`src/rtl/prog_loader.sv`:
```
// prog_loader: bit-serial program loader writing a 2^N x 8 program RAM; holds the core until the load completes.
// Optional: define PROG_LOADER_CHECKSUM_EN to require a trailing XOR checksum byte. Revision 1.0.
`default_nettype none

module prog_loader #(
  parameter int N = 2
) (
  input  logic         clk,
  input  logic         rst_n,
  input  logic         i_load_req,
  input  logic         i_bit_in,
  input  logic         i_bit_valid,
  input  logic [N-1:0] i_rd_addr,
  output logic [7:0]   o_rd_data,
  output logic         o_core_en,
  output logic         o_busy,
  output logic         o_err
);

  localparam int WORD  = 8;
  localparam int DEPTH = 1 << N;

  typedef enum logic [2:0] {
    S_IDLE = 3'd0,
    S_LOAD = 3'd1,
    S_RUN  = 3'd2
`ifdef PROG_LOADER_CHECKSUM_EN
    ,
    S_CHK  = 3'd3,
    S_ERR  = 3'd4
`endif
  } state_t;

  state_t            r_state;
  logic [WORD-1:0]   r_mem [DEPTH];
  logic [WORD-2:0]   r_shift;
  logic [2:0]        r_cnt;
  logic [N-1:0]      r_wr_addr;
  logic              r_core_en;
  logic              r_busy;
  logic [WORD-1:0]   w_byte;
  logic              w_byte_done;
  logic              w_last_addr;

  assign w_byte      = {r_shift, i_bit_in};
  assign w_byte_done = i_bit_valid && (r_cnt == 3'd7);
  assign w_last_addr = (r_wr_addr == {N{1'b1}});
  assign o_rd_data   = r_mem[i_rd_addr];
  assign o_core_en   = r_core_en;
  assign o_busy      = r_busy;

`ifdef PROG_LOADER_CHECKSUM_EN
  logic [WORD-1:0] r_csum;
  logic            r_err;
  assign o_err = r_err;
`else
  assign o_err = 1'b0;
`endif

  always_ff @(posedge clk or negedge rst_n) begin
    if (!rst_n) begin
      r_state   <= S_IDLE;
      r_shift   <= '0;
      r_cnt     <= '0;
      r_wr_addr <= '0;
      r_core_en <= 1'b0;
      r_busy    <= 1'b0;
      for (int i = 0; i < DEPTH; i++) r_mem[i] <= '0;
`ifdef PROG_LOADER_CHECKSUM_EN
      r_csum    <= '0;
      r_err     <= 1'b0;
`endif
    end else if (i_load_req) begin
      // A restart wins over any bit arriving in the same cycle.
      r_state   <= S_LOAD;
      r_cnt     <= '0;
      r_wr_addr <= '0;
      r_core_en <= 1'b0;
      r_busy    <= 1'b1;
`ifdef PROG_LOADER_CHECKSUM_EN
      r_csum    <= '0;
      r_err     <= 1'b0;
`endif
    end else begin
      case (r_state)
        S_LOAD: begin
          if (i_bit_valid) begin
            r_shift <= w_byte[WORD-2:0];
            r_cnt   <= r_cnt + 3'd1;
          end
          if (w_byte_done) begin
            r_mem[r_wr_addr] <= w_byte;
            r_wr_addr        <= r_wr_addr + 1'b1;
`ifdef PROG_LOADER_CHECKSUM_EN
            r_csum <= r_csum ^ w_byte;
            if (w_last_addr) r_state <= S_CHK;
`else
            if (w_last_addr) begin
              r_state   <= S_RUN;
              r_core_en <= 1'b1;
              r_busy    <= 1'b0;
            end
`endif
          end
        end
`ifdef PROG_LOADER_CHECKSUM_EN
        S_CHK: begin
          if (i_bit_valid) begin
            r_shift <= w_byte[WORD-2:0];
            r_cnt   <= r_cnt + 3'd1;
          end
          if (w_byte_done) begin
            r_busy <= 1'b0;
            if (w_byte == r_csum) begin
              r_state   <= S_RUN;
              r_core_en <= 1'b1;
            end else begin
              r_state <= S_ERR;
              r_err   <= 1'b1;
            end
          end
        end
`endif
        default: ;
      endcase
    end
  end

endmodule

`default_nettype wire

```
`config.mk`:
```
export PLATFORM = asap7
export DESIGN_NAME = prog_loader
export DESIGN_NICKNAME = d
export VERILOG_FILES = /design/src/rtl/prog_loader.sv
export SDC_FILE = /design/constraint.sdc
export NUM_CORES = 1
export LEC_CHECK = 0
export BUFFER_PORTS_ARGS = -buffer_cell BUFx2_ASAP7_75t_R
export CAP_MARGIN = 20
export CORE_MARGIN = 1
export CORE_UTILIZATION = 40
export CORNER = TC
export CTS_BUF_LIST = BUFx8_ASAP7_75t_R
export DETAILED_ROUTE_END_ITERATION = 10
export PLACE_DENSITY = 0.56
export SLEW_MARGIN = 10
export SYNTH_ARGS = -nofsm -noshare
export SYNTH_HDL_FRONTEND = slang
export SYNTH_SLANG_ARGS = --single-unit
```
`constraint.sdc`:
```
# times in ps, capacitances in fF
create_clock -name clk -period 720 [get_ports clk]
set_clock_uncertainty 10 [all_clocks]
set_input_delay 36 -clock clk [delete_from_list [all_inputs] [get_ports clk]]
set_output_delay 36 -clock clk [all_outputs]
set_load 5 [all_outputs]
```
Yosys cells after proc, flatten, opt, wreduce, memory -nomap -nowiden
Index checks and enable logic that the tools add are counted. Widths: inputs -> output; s select.

Register bits after elaboration: 49. Output and inout port bits: 11. Logic and storage cells: 56.

Add/sub/neg operators: 2. $lt $le $gt $ge: 3. Equality and inequality tests: 3. Multiplexer cells: 24. Bitwise gates (word level): 3. Reduce and logical (&&, ||, !) cells: 11.

Operators with widths (count): $bwmux 32 (1); $mux 8 (3); $mux 3 (7); $bmux 8 s2 (1); $demux 8 s2 (1); $reduce_and 3->1 (3); $mux 1 (8); $reduce_bool 2->1 (4); $ge 3x3->1 const B (2); $mux 2 (3); $not 2->3 (2); $reduce_and 2->1 (2); $add 3x1->3 const B (1); $eq 3x1->1 const B (1); $eq 3x3->1 const B (1); $lt 3x1->1 const B (1); $add 2x1->2 const B (1); $eq 2x2->1 const B (1); $logic_and 1x1->1 (2); $not 1->1 (1).

Longest topological paths before layout
Gate-level depths: netlist of run 1.

Depth after elaboration: 6. Gate-level depth with buffers: 6. Gate-level depth less buffers: 4.

Worst setup path before layout of run 1
No wires, ideal clock.

Kind: register to register. From: register r_state[0]. To: register r_mem[16] (netlist bit). Arrival: 250.2 ps. Slack: 440.9 ps. Stages on the path, launching flop included: 6. Cells stage by stage: DFFASRHQNx1 -> INVx2 -> AND4x1 -> BUFx3 -> AND5x2 -> OA21x2.

Cells in the longest elaborated chain, start to end: 2.

RTL lines: start: declaration (RTL line 34) `state_t r_state;`; start signal: assignment (RTL line 62) `r_state <= S_IDLE;`; start signal: assignment (RTL line 75) `r_state <= S_LOAD;`; start signal: assignment (RTL line 99) `r_state <= S_RUN;`; $eq 3x1->1 (RTL line 85) `case (r_state)`; $reduce_and 3->1 (no source line); end signal: indexed assignment (RTL line 92) `r_mem[r_wr_addr] <= w_byte;`; end: declaration (RTL line 35) `logic [WORD-1:0] r_mem [DEPTH];`.

Every way passes these cells. A chain may end at the register's enable or synchronous reset.

Final worst setup path of run 1
From: register r_cnt[2]. To: register r_mem[1] (netlist bit).

Cells in the longest elaborated chain, start to end: 3.

RTL lines: start: declaration (RTL line 37) `logic [2:0] r_cnt;`; start signal: assignment (RTL line 89) `r_cnt <= r_cnt + 3'd1;`; $eq 3x3->1 (RTL line 46) `assign w_byte_done = i_bit_valid && (r_cnt == 3'd7);`; $logic_and 1x1->1 (RTL line 46); $reduce_and 3->1 (no source line).

Every way passes these cells.

==> results of run 1 <==
-- layout make-up --
class	count	share of cell area [%]
clock inverters	1	0.182
well taps	68	4.94
multi-input cells	149	37.2
clock buffers	6	2.62
tie cells	47	5.13
flip-flops and latches	46	43.5
repair buffers	17	3.09
inverters	31	3.42
-- logic make-up after synthesis --
| family | count (synthesis) |
|---|---|
| AOI/OAI and AO/OA | 82 |
| other | 2 |
| xor gates and xnor gates | 1 |
| and+or+nand+nor | 66 |
| DFF | 46 |
| buffers and inverters | 44 |
-- registers in the layout (all words and copies together), names as in the netlist --
register / cells
r_shift: 7
r_state: 2
r_cnt: 3
r_mem: 32
r_wr_addr: 2
-- Yosys cell counts, drive strengths merged --
master / n
OR4: 3
DFFASRHQN: 46
TIELO: 1
AND5: 2
AND2: 2
INV: 31
AND3: 3
OR3: 16
AOI21: 15
TIEHI: 1
OAI21: 1
AO21: 18
OA21: 39
AND4: 1
OR2: 2
BUF: 13
NAND2: 27
OR5: 1
OA211: 9
NOR2: 9
XNOR2: 1
-- layer usage --
layer,vias to the layer above,share of wire [%]
M7,-,0
M6,0,0
M5,0,1.8
M4,14,6.1
M3,83,49
M2,1278,43
M1,867,-
-- power by group through the flow --
stage / sequential (mW) / clock, mW / combinational [mW]
2_1_floorplan: 0.0659 / 0 / 0.0156
3_3_place_gp: 0.0664 / 0 / 0.0201
3_5_place_dp: 0.0664 / 0 / 0.0201
4_1_cts: 0.0649 / 0.0544 / 0.0202
5_1_grt: 0.0651 / 0.0563 / 0.0215
6_report: 0.0648 / 0.0535 / 0.0201
-- worst reg2reg max path, stage by stage (launching register included) --
cell and delay, ps:
DFFASRHQNx1 80, OR4x1 76, OR5x1 109, NAND2x1 34, OA21x2 26
-- path summary, 6_finish.rpt --
check,to,slack (ps),startpoint
max reg2reg,r_mem[1],369,r_cnt[2]
max in group asynchronous,r_state[1],644,rst_n
min reg2reg,r_mem[15],55,r_shift[6]
max,r_mem[1],369,r_cnt[2]
min in group asynchronous,r_mem[8],13,rst_n
min,r_mem[8],5,i_bit_in
-- through the flow --
stage | instance area [sq um] | setup WS (ps)
detailed placement | 38.9 | 373
CTS | 40.1 | 371
floorplan | 37.0 | 441
global route | 40.1 | 361
global placement | 38.9 | 379
finish | 40.1 | 369
==> flow_metrics.tcl, run 1 <==
set metrics [dict create \
    run_status "completed" \
    yosys.area_share.adder_pct 0 \
    grt_pass1_wl_um 1090 \
    cp-end-kind "flop" \
    final_cell_mix "DFFASRHQNx1 (46), TIEHIx1 (46), OA21x2 (39), INVx1 (30), NAND2x1 (27)" \
    p_switching_mw 0.0416 \
    dr_wl_m4_um 41 \
    cap_violations 0 \
    routabilityCongestion 0.567 \
    critPathBufInv 0 \
    m3_usage_pct 13.7 \
    slew_violations 0 \
    vias 2242 \
    dieWidth_um 11.4 \
    hpwlAfterDp_um 444 \
    startpoint_type "flop" \
    clk_pin_slew_worst_paths_ps 17 \
    internal-power_mw 0.0968 \
    placed_cells_incl_taps 357 \
    die_area_sq_um 129 \
    synthXorXnorAreaFrac_pct 0.458 \
    m2Wirelength_um 289 \
    layout.cells.non_filler 365 \
    ctsHtreeMaxLevel 2 \
    cts_resized 0 \
    clock.fmax_mhz 2850 \
    m3_length_um 331 \
    post-cts-setup-buffer-count 0 \
    grt_busiest_layer "M2" \
    fin_nets 304 \
    critical_path.max_fanout 16 \
    synthCells 241 \
    power_frac_comb_pct 14.5 \
    max_stage_delay_ps 108 \
    core-area_sq_um 85.3 \
    timing.final.crit_share_pct 48.8 \
    synthToLayoutAreaGrowth_pct 14.5 \
    ioPinCount 18 \
    yosys.area_share.simple_pct 17.9 \
    yosys_warnings 1 \
    m2_usage_pct 16.7 \
    n_fill_cell 502 \
    port_buffers 16 \
    crit_cells 4 \
    min_period_ps 351 \
    overflow 0 \
    multiInputGateArea_sq_um 14.9 \
    vias_per_cell 6.14 \
    fin_hold_ws_ps 5.04 \
    finalPower_mw 0.138 \
    ys_types 25 \
    synth_top_area_share_pct 49.8 \
    drive_gt1_share_pct 26.9 \
    crit_chain "OR4x1, OR5x1, NAND2x1, OA21x2" \
    synth_comb_area_leader "compound AO/OA/AOI/OAI gates" \
    grt_pass1_vias 2061 \
    wl_per_cell_um 1.85 \
    clock_path_buffers 2 \
    cts_buffers 5 \
    p_per_area_nw_per_um2 3450 \
    pwr-share-clk_pct 38.6 \
    start_util_pct 41.1 \
    grtUsagem4_pct 1.76 \
    cts.sinks 46 \
    grt_max_degree 47 \
    crit_slowest_cell "OR5x1" \
    path_delay_family "simple AND/OR/NAND/NOR gates" \
    postLayoutCoreUtil_pct 47.0 \
    die-height_um 11.4 \
    cp.required_ps 741 \
    clock_tree.root_cell "BUFx8" \
    synth-seq-cells 46 \
    yosysSeqAreaShare_pct 49.8 \
    wl_um 674 \
    yosysTopAreaCell "DFFASRHQNx1" \
    min_path_type "input port to flop" \
    drt_pass1_iterations 3 \
    p_seq_share_pct 46.8 \
    max_slew_margin_pct 35.2 \
    path_class "flop to flop" \
    drc 0 \
    cts_tree "done" \
    antenna_left 0 \
    setup_tns_ps 0 \
    irDropWorstVdd_uv 1100 \
    synth_compound_area_share_pct 24.2 \
    hold_buffers 1 \
    rsz0062_at_grt "false" \
    finalHoldViolations 0 \
    n_antenna_cell 0 \
    insertion_delay_ps 49 \
    ff_latch_area_sq_um 17.4 \
    synth.avg_cell_area_sq_um 0.145 \
    drt_iter0_drc 59 \
    hold-path-cell-count 2 \
    num_rows 34 \
    leakage_nw 29.0 \
    syn_area_sq_um 35.0 \
    p_sw_share_pct 30.0 \
    track_usage_pct 6.90 \
    cp_data_arrival_time_ps 372 \
    tightest_slew_ps 207 \
    finalSetupViolCount 0 \
    r2r_cells 4 \
    yosys-top-cells-area "DFFASRHQNx1 (50%), OA21x2 (11%), NAND2x1 (6.7%)" \
]
Note: power is estimated with default switching activity, not from simulation.
==> run 2, diff against run 1 <==
Settings changed: PLACE_DENSITY 0.56 to 0.58.
Clock period 720 ps to 285 ps, I/O delays scaled along.
==> run 2 against run 1 <==
Net effect:
- clock-buffer cell count unchanged
- die area is the same
- flip-flop and latch count did not move
- setup slack worse by 350 ps
- critical path depth increased by 2
- cell count increased by 3.8%
- global-route usage fell by 0.25 points
- routed wire length shrank 4.2%
- clock power increased to 2.5 times the previous value
- combinational power increased to 2.7 times the previous value
- hold slack got worse by 3.8 ps
- sequential share of layout area is 1.3 points lower
==> flow_metrics.tcl, run 2 (synthesized netlist as in run 1, its figures left out) <==
set metrics [dict create \
    run_status "completed" \
    wl_um 646 \
    port_buffers 16 \
    path_class "flop to flop" \
    placed_area_sq_um 39.9 \
    clk_pin_slew_worst_paths_ps 18 \
    min_path_type "input port to flop" \
    reg_top3 "r_mem x32, r_shift x7, r_cnt x3" \
    clock_path_buffers 2 \
    insertion_delay_ps 49 \
    ctsHtreeMaxLevel 2 \
    vias 2356 \
    overflow 0 \
    track_usage_pct 6.65 \
    setup_tns_ps 0 \
    max_slew_margin_pct 36.7 \
    fin_nets 318 \
    vias_per_cell 6.22 \
    grt_pass1_wl_um 1080 \
    synthToLayoutAreaGrowth_pct 18.1 \
    largest_reg_flops 32 \
    final_cell_mix "DFFASRHQNx1 (46), TIEHIx1 (46), OA21x2 (39), INVx1 (30), NAND2x1 (27)" \
    post-cts-setup-buffer-count 0 \
    wl_per_cell_um 1.70 \
    drive_gt1_share_pct 30.5 \
    postLayoutCoreUtil_pct 48.5 \
    cp-end-kind "flop" \
    r2r_cells 6 \
    internal-power_mw 0.246 \
    num_rows 34 \
    fin_area_sq_um 41.4 \
    timing.final.crit_share_pct 92.1 \
    critical_path.max_fanout 9 \
    antenna_left 0 \
    largest-register "r_mem" \
    n_fill_cell 508 \
    finalSetupViolCount 0 \
    clock_tree.root_cell "BUFx8" \
    tightest_slew_ps 203 \
    drt_pass1_iterations 2 \
    finalHoldViolations 0 \
    cts.sinks 46 \
    grt_max_degree 47 \
    n_antenna_cell 0 \
    cp.required_ps 316 \
    dieWidth_um 11.4 \
    p_switching_mw 0.104 \
    leakage_nw 31.4 \
    p_per_area_nw_per_um2 8470 \
    core-area_sq_um 85.3 \
    reg2reg_from "r_cnt[1]" \
    startpoint_type "flop" \
    routabilityCongestion 0.552 \
    grt_pass1_vias 2247 \
    die_area_sq_um 129 \
    die-height_um 11.4 \
    cap_violations 0 \
    p_seq_share_pct 46.6 \
    layout.cells.non_filler 379 \
    start_util_pct 41.1 \
    crit_path_start "r_cnt[1]" \
    hold-path-cell-count 3 \
    min_from "i_bit_in" \
    clock.fmax_mhz 3810 \
    cp_data_arrival_time_ps 294 \
    p_sw_share_pct 29.7 \
    rsz0062_at_grt "false" \
    irDropWorstVdd_uv 3030 \
    ioPinCount 18 \
    drt_iter0_drc 48 \
    pwr-share-clk_pct 38.2 \
    slew_violations 0 \
    placed_cells_incl_taps 368 \
    drc 0 \
    cts_tree "done" \
    finalPower_mw 0.350 \
    hpwlAfterDp_um 443 \
    power_frac_comb_pct 15.3 \
    min_period_ps 263 \
    cts_buffers 5 \
]
[run 2: cell count changes in the layout (fill, tap and decap cells not counted), sizes merged]
cell and delta:
BUF +14
[run 2: critical path, cell delays in order, from the launching register on]
cell         delay, ps
DFFASRHQNx1         61
BUFx3               27
OR3x1               34
OR3x1               55
NOR2x1              23
BUFx3               32
AOI21x1             12
[run 2: layout make-up]
| class | count | area, sq um | area share (%) |
|---|---|---|---|
| flip-flops and latches | 46 | 17.4 | 42.2 |
| repair buffers | 31 | 2.48 | 5.99 |
| clock inverters | 1 | 0.0729 | 0.176 |
| well taps | 68 | 1.98 | 4.79 |
| multi-input cells | 149 | 14.9 | 36.1 |
| tie cells | 47 | 2.06 | 4.97 |
| inverters | 31 | 1.37 | 3.31 |
| clock buffers | 6 | 1.05 | 2.54 |
[run 2: path summary, 6_finish.rpt]
kind	slack (ps)	to
worst min-delay path	1	r_mem[8]
worst max register to register	22	r_mem[13]
max in group asynchronous	216	r_mem[5]
worst min register to register	55	r_mem[15]
min in group asynchronous	9	r_mem[1]
worst max-delay path	22	r_mem[13]
[run 2: timing repair]
action | CTS | global route
setup endpoints to repair | 0 | 1
gates resized for setup | 0 | 1
endpoints found under the hold margin | 26 | 0
hold buffers | 4 | 0
[run 2: metal layers]
| metal | up-vias | GRT usage (%) | routed length (um) |
|---|---|---|---|
| M3 | 93 | 13.2 | 319 |
| M5 | 0 | 1.75 | 14 |
| M4 | 13 | 1.47 | 39 |
| M6 | 0 | 0 | 0 |
| M1 | 895 | - | - |
| M7 | - | 0 | 0 |
| M2 | 1355 | 16.0 | 273 |
[run 2: through the flow]
stage | worst slack [ps] | hold slack (ps)
after floorplan | 5.91 | -16.9
after global placement | 19.6 | 25.9
after CTS | 16.3 | 0.299
after global routing | 10.7 | 1.81
final | 22.4 | 1.28
after detailed placement | 13.5 | 25.6
[run 2: power by group through the flow]
stage	Combinational, mW	Clock [mW]	Sequential [mW]
floorplan	0.0395	0	0.166
global placement	0.0527	0	0.167
detailed placement	0.0526	0	0.167
CTS	0.0537	0.137	0.163
global route	0.0568	0.142	0.164
finish	0.0536	0.134	0.163
==> run 3, diff against run 2 <==
Settings changed: BUFFER_PORTS_ARGS -buffer_cell BUFx2_ASAP7_75t_R to not set, CTS_CLUSTER_SIZE set to 10, DONT_BUFFER_PORTS set to 1, PLACE_DENSITY 0.58 to 0.56, SETUP_SLACK_MARGIN set to 15.0.
==> run 3 against run 2 <==
Net effect:
- maximum frequency up 2.1%
- sequential power hardly changed
- combinational power is 11% lower
- flip-flop and latch count unchanged
- non-clock buffer count fell by 7
- clock-buffer cell count is the same
- final area fell by 1.0%
- routed wire length rose by 3.1%
- total power shrank 1.2%
- register-to-register slack gained 5 ps
- global-route usage increased by 0.057 points
- first-iteration DRC count rose by 54%
- highest routed layer unchanged
==> flow_metrics.tcl, run 3 (synthesized netlist as in run 1, its figures left out) <==
set metrics [dict create \
    min_from "i_bit_in" \
    hpwlAfterDp_um 457 \
    cts_buffers 5 \
    max_slew_margin_pct 37.4 \
    finalSetupViolCount 0 \
    drt_pass1_iterations 2 \
    reg2reg_from "r_cnt[1]" \
    finalHoldViolations 0 \
    timing.final.crit_share_pct 90.3 \
    setup_tns_ps 0 \
    ctsHtreeMaxLevel 2 \
    path_delay_family "simple AND/OR/NAND/NOR gates" \
    clock_path_buffers 2 \
    num_rows 34 \
    max_stage_delay_ps 62 \
    tightest_slew_ps 200 \
    antenna_left 0 \
    leakage_nw 31.3 \
    post-cts-setup-buffer-count 0 \
    drc 0 \
    fin_nets 311 \
    critPathBufInv 2 \
    grt_pass1_vias 2116 \
    crit_path_start "r_cnt[1]" \
    setup.reg_to_reg.worst_slack_ps 28 \
    die-height_um 11.4 \
    vias 2285 \
    cp_data_arrival_time_ps 277 \
    p_switching_mw 0.102 \
    dieWidth_um 11.4 \
    grt_pass1_wl_um 1070 \
    clock_tree.root_cell "BUFx8" \
    cts.sinks 46 \
    start_util_pct 41.1 \
    p_sw_share_pct 29.5 \
    cap_violations 0 \
    p_per_area_nw_per_um2 8450 \
    drt_iter0_drc 74 \
    crit_chain "BUFx3, OR3x1, OR3x1, BUFx3, OA21x2, AOI21x1" \
    run_status "completed" \
    cts_tree "done" \
    power_frac_comb_pct 13.7 \
    min_period_ps 257 \
    internal-power_mw 0.244 \
    track_usage_pct 6.71 \
    final_cell_mix "DFFASRHQNx1 (46), TIEHIx1 (46), OA21x2 (39), INVx1 (31), NAND2x1 (27)" \
    rsz0062_at_grt "false" \
    clock.fmax_mhz 3890 \
    path_class "flop to flop" \
    slew_violations 0 \
    clk_pin_slew_worst_paths_ps 18 \
    vias_per_cell 6.13 \
    routabilityCongestion 0.554 \
    largest-register "r_mem" \
    synthToLayoutAreaGrowth_pct 16.9 \
    insertion_delay_ps 49 \
    overflow 0 \
    n_antenna_cell 0 \
    critical_path.max_fanout 8 \
    crit_slowest_cell "DFFASRHQNx1" \
    min_path_type "input port to flop" \
    irDropWorstVdd_uv 3110 \
    core-area_sq_um 85.3 \
    drive_gt1_share_pct 28.5 \
    pwr-share-clk_pct 39.1 \
    ioPinCount 18 \
    wl_um 666 \
    p_seq_share_pct 47.2 \
    wl_per_cell_um 1.79 \
    postLayoutCoreUtil_pct 48.0 \
    startpoint_type "flop" \
    die_area_sq_um 129 \
    cp.required_ps 305 \
    largest_reg_flops 32 \
    cp-end-kind "flop" \
    reg_top3 "r_mem x32, r_shift x7, r_cnt x3" \
    grt_max_degree 47 \
    port_buffers 0 \
]
-- run 3: power by group through the flow --
stage	Sequential, mW	Combinational (mW)	Clock [mW]
finish	0.163	0.0476	0.135
global route	0.164	0.0505	0.143
CTS	0.163	0.0478	0.138
detailed placement	0.167	0.0419	0
global placement	0.167	0.0416	0
floorplan	0.166	0.0395	0
-- run 3: area by class of cell --
cell class,count,area [sq um]
Clock buffer,6,1.05
Clock inverter,2,0.102
Fill cell,466,44.3
Inverter,31,1.37
Multi-Input combinational cell,149,14.9
Sequential cell,46,17.4
Tap cell,68,1.98
Tie cell,47,2.06
Timing Repair Buffer,24,2.04
-- run 3: worst reg2reg max path, stage delays in order, from the launching register on --
cell	delay [ps]
DFFASRHQNx1	62
BUFx3	27
OR3x1	35
OR3x1	36
BUFx3	27
OA21x2	28
AOI21x1	12
-- run 3: metal layers --
layer | vias up | routed length, um | GRT usage, %
M7 | - | 0 | 0
M1 | 882 | - | -
M2 | 1302 | 283 | 16.0
M3 | 87 | 329 | 13.4
M6 | 0 | 0 | 0
M5 | 0 | 10 | 1.42
M4 | 14 | 42 | 1.88
-- run 3: path summary, 6_finish.rpt --
kind,endpoint,cells past startpoint
max,r_mem[15],6
min,r_mem[0],3
max reg2reg,r_mem[15],6
min reg2reg,r_mem[15],1
max in group asynchronous,r_shift[3],2
min in group asynchronous,r_mem[1],2
-- run 3: stage by stage --
step	area [sq um]	hold WS [ps]	instances	power (mW)	setup WS (ps)
6_report	40.9	2.25	373	0.346	27.7
5_1_grt	40.9	2.47	373	0.357	21.5
4_1_cts	40.9	2.23	373	0.349	30.5
3_5_place_dp	39.2	-16.0	357	0.209	26.0
3_3_place_gp	39.2	-16.0	357	0.209	30.7
2_1_floorplan	37.0	-16.9	286	0.206	13.9
-- run 3: timing repair --
item	in CTS	in global routing
resized for setup	0	0
setup endpoints to repair	0	0
hold buffers	8	0
hold endpoints to repair	58	0
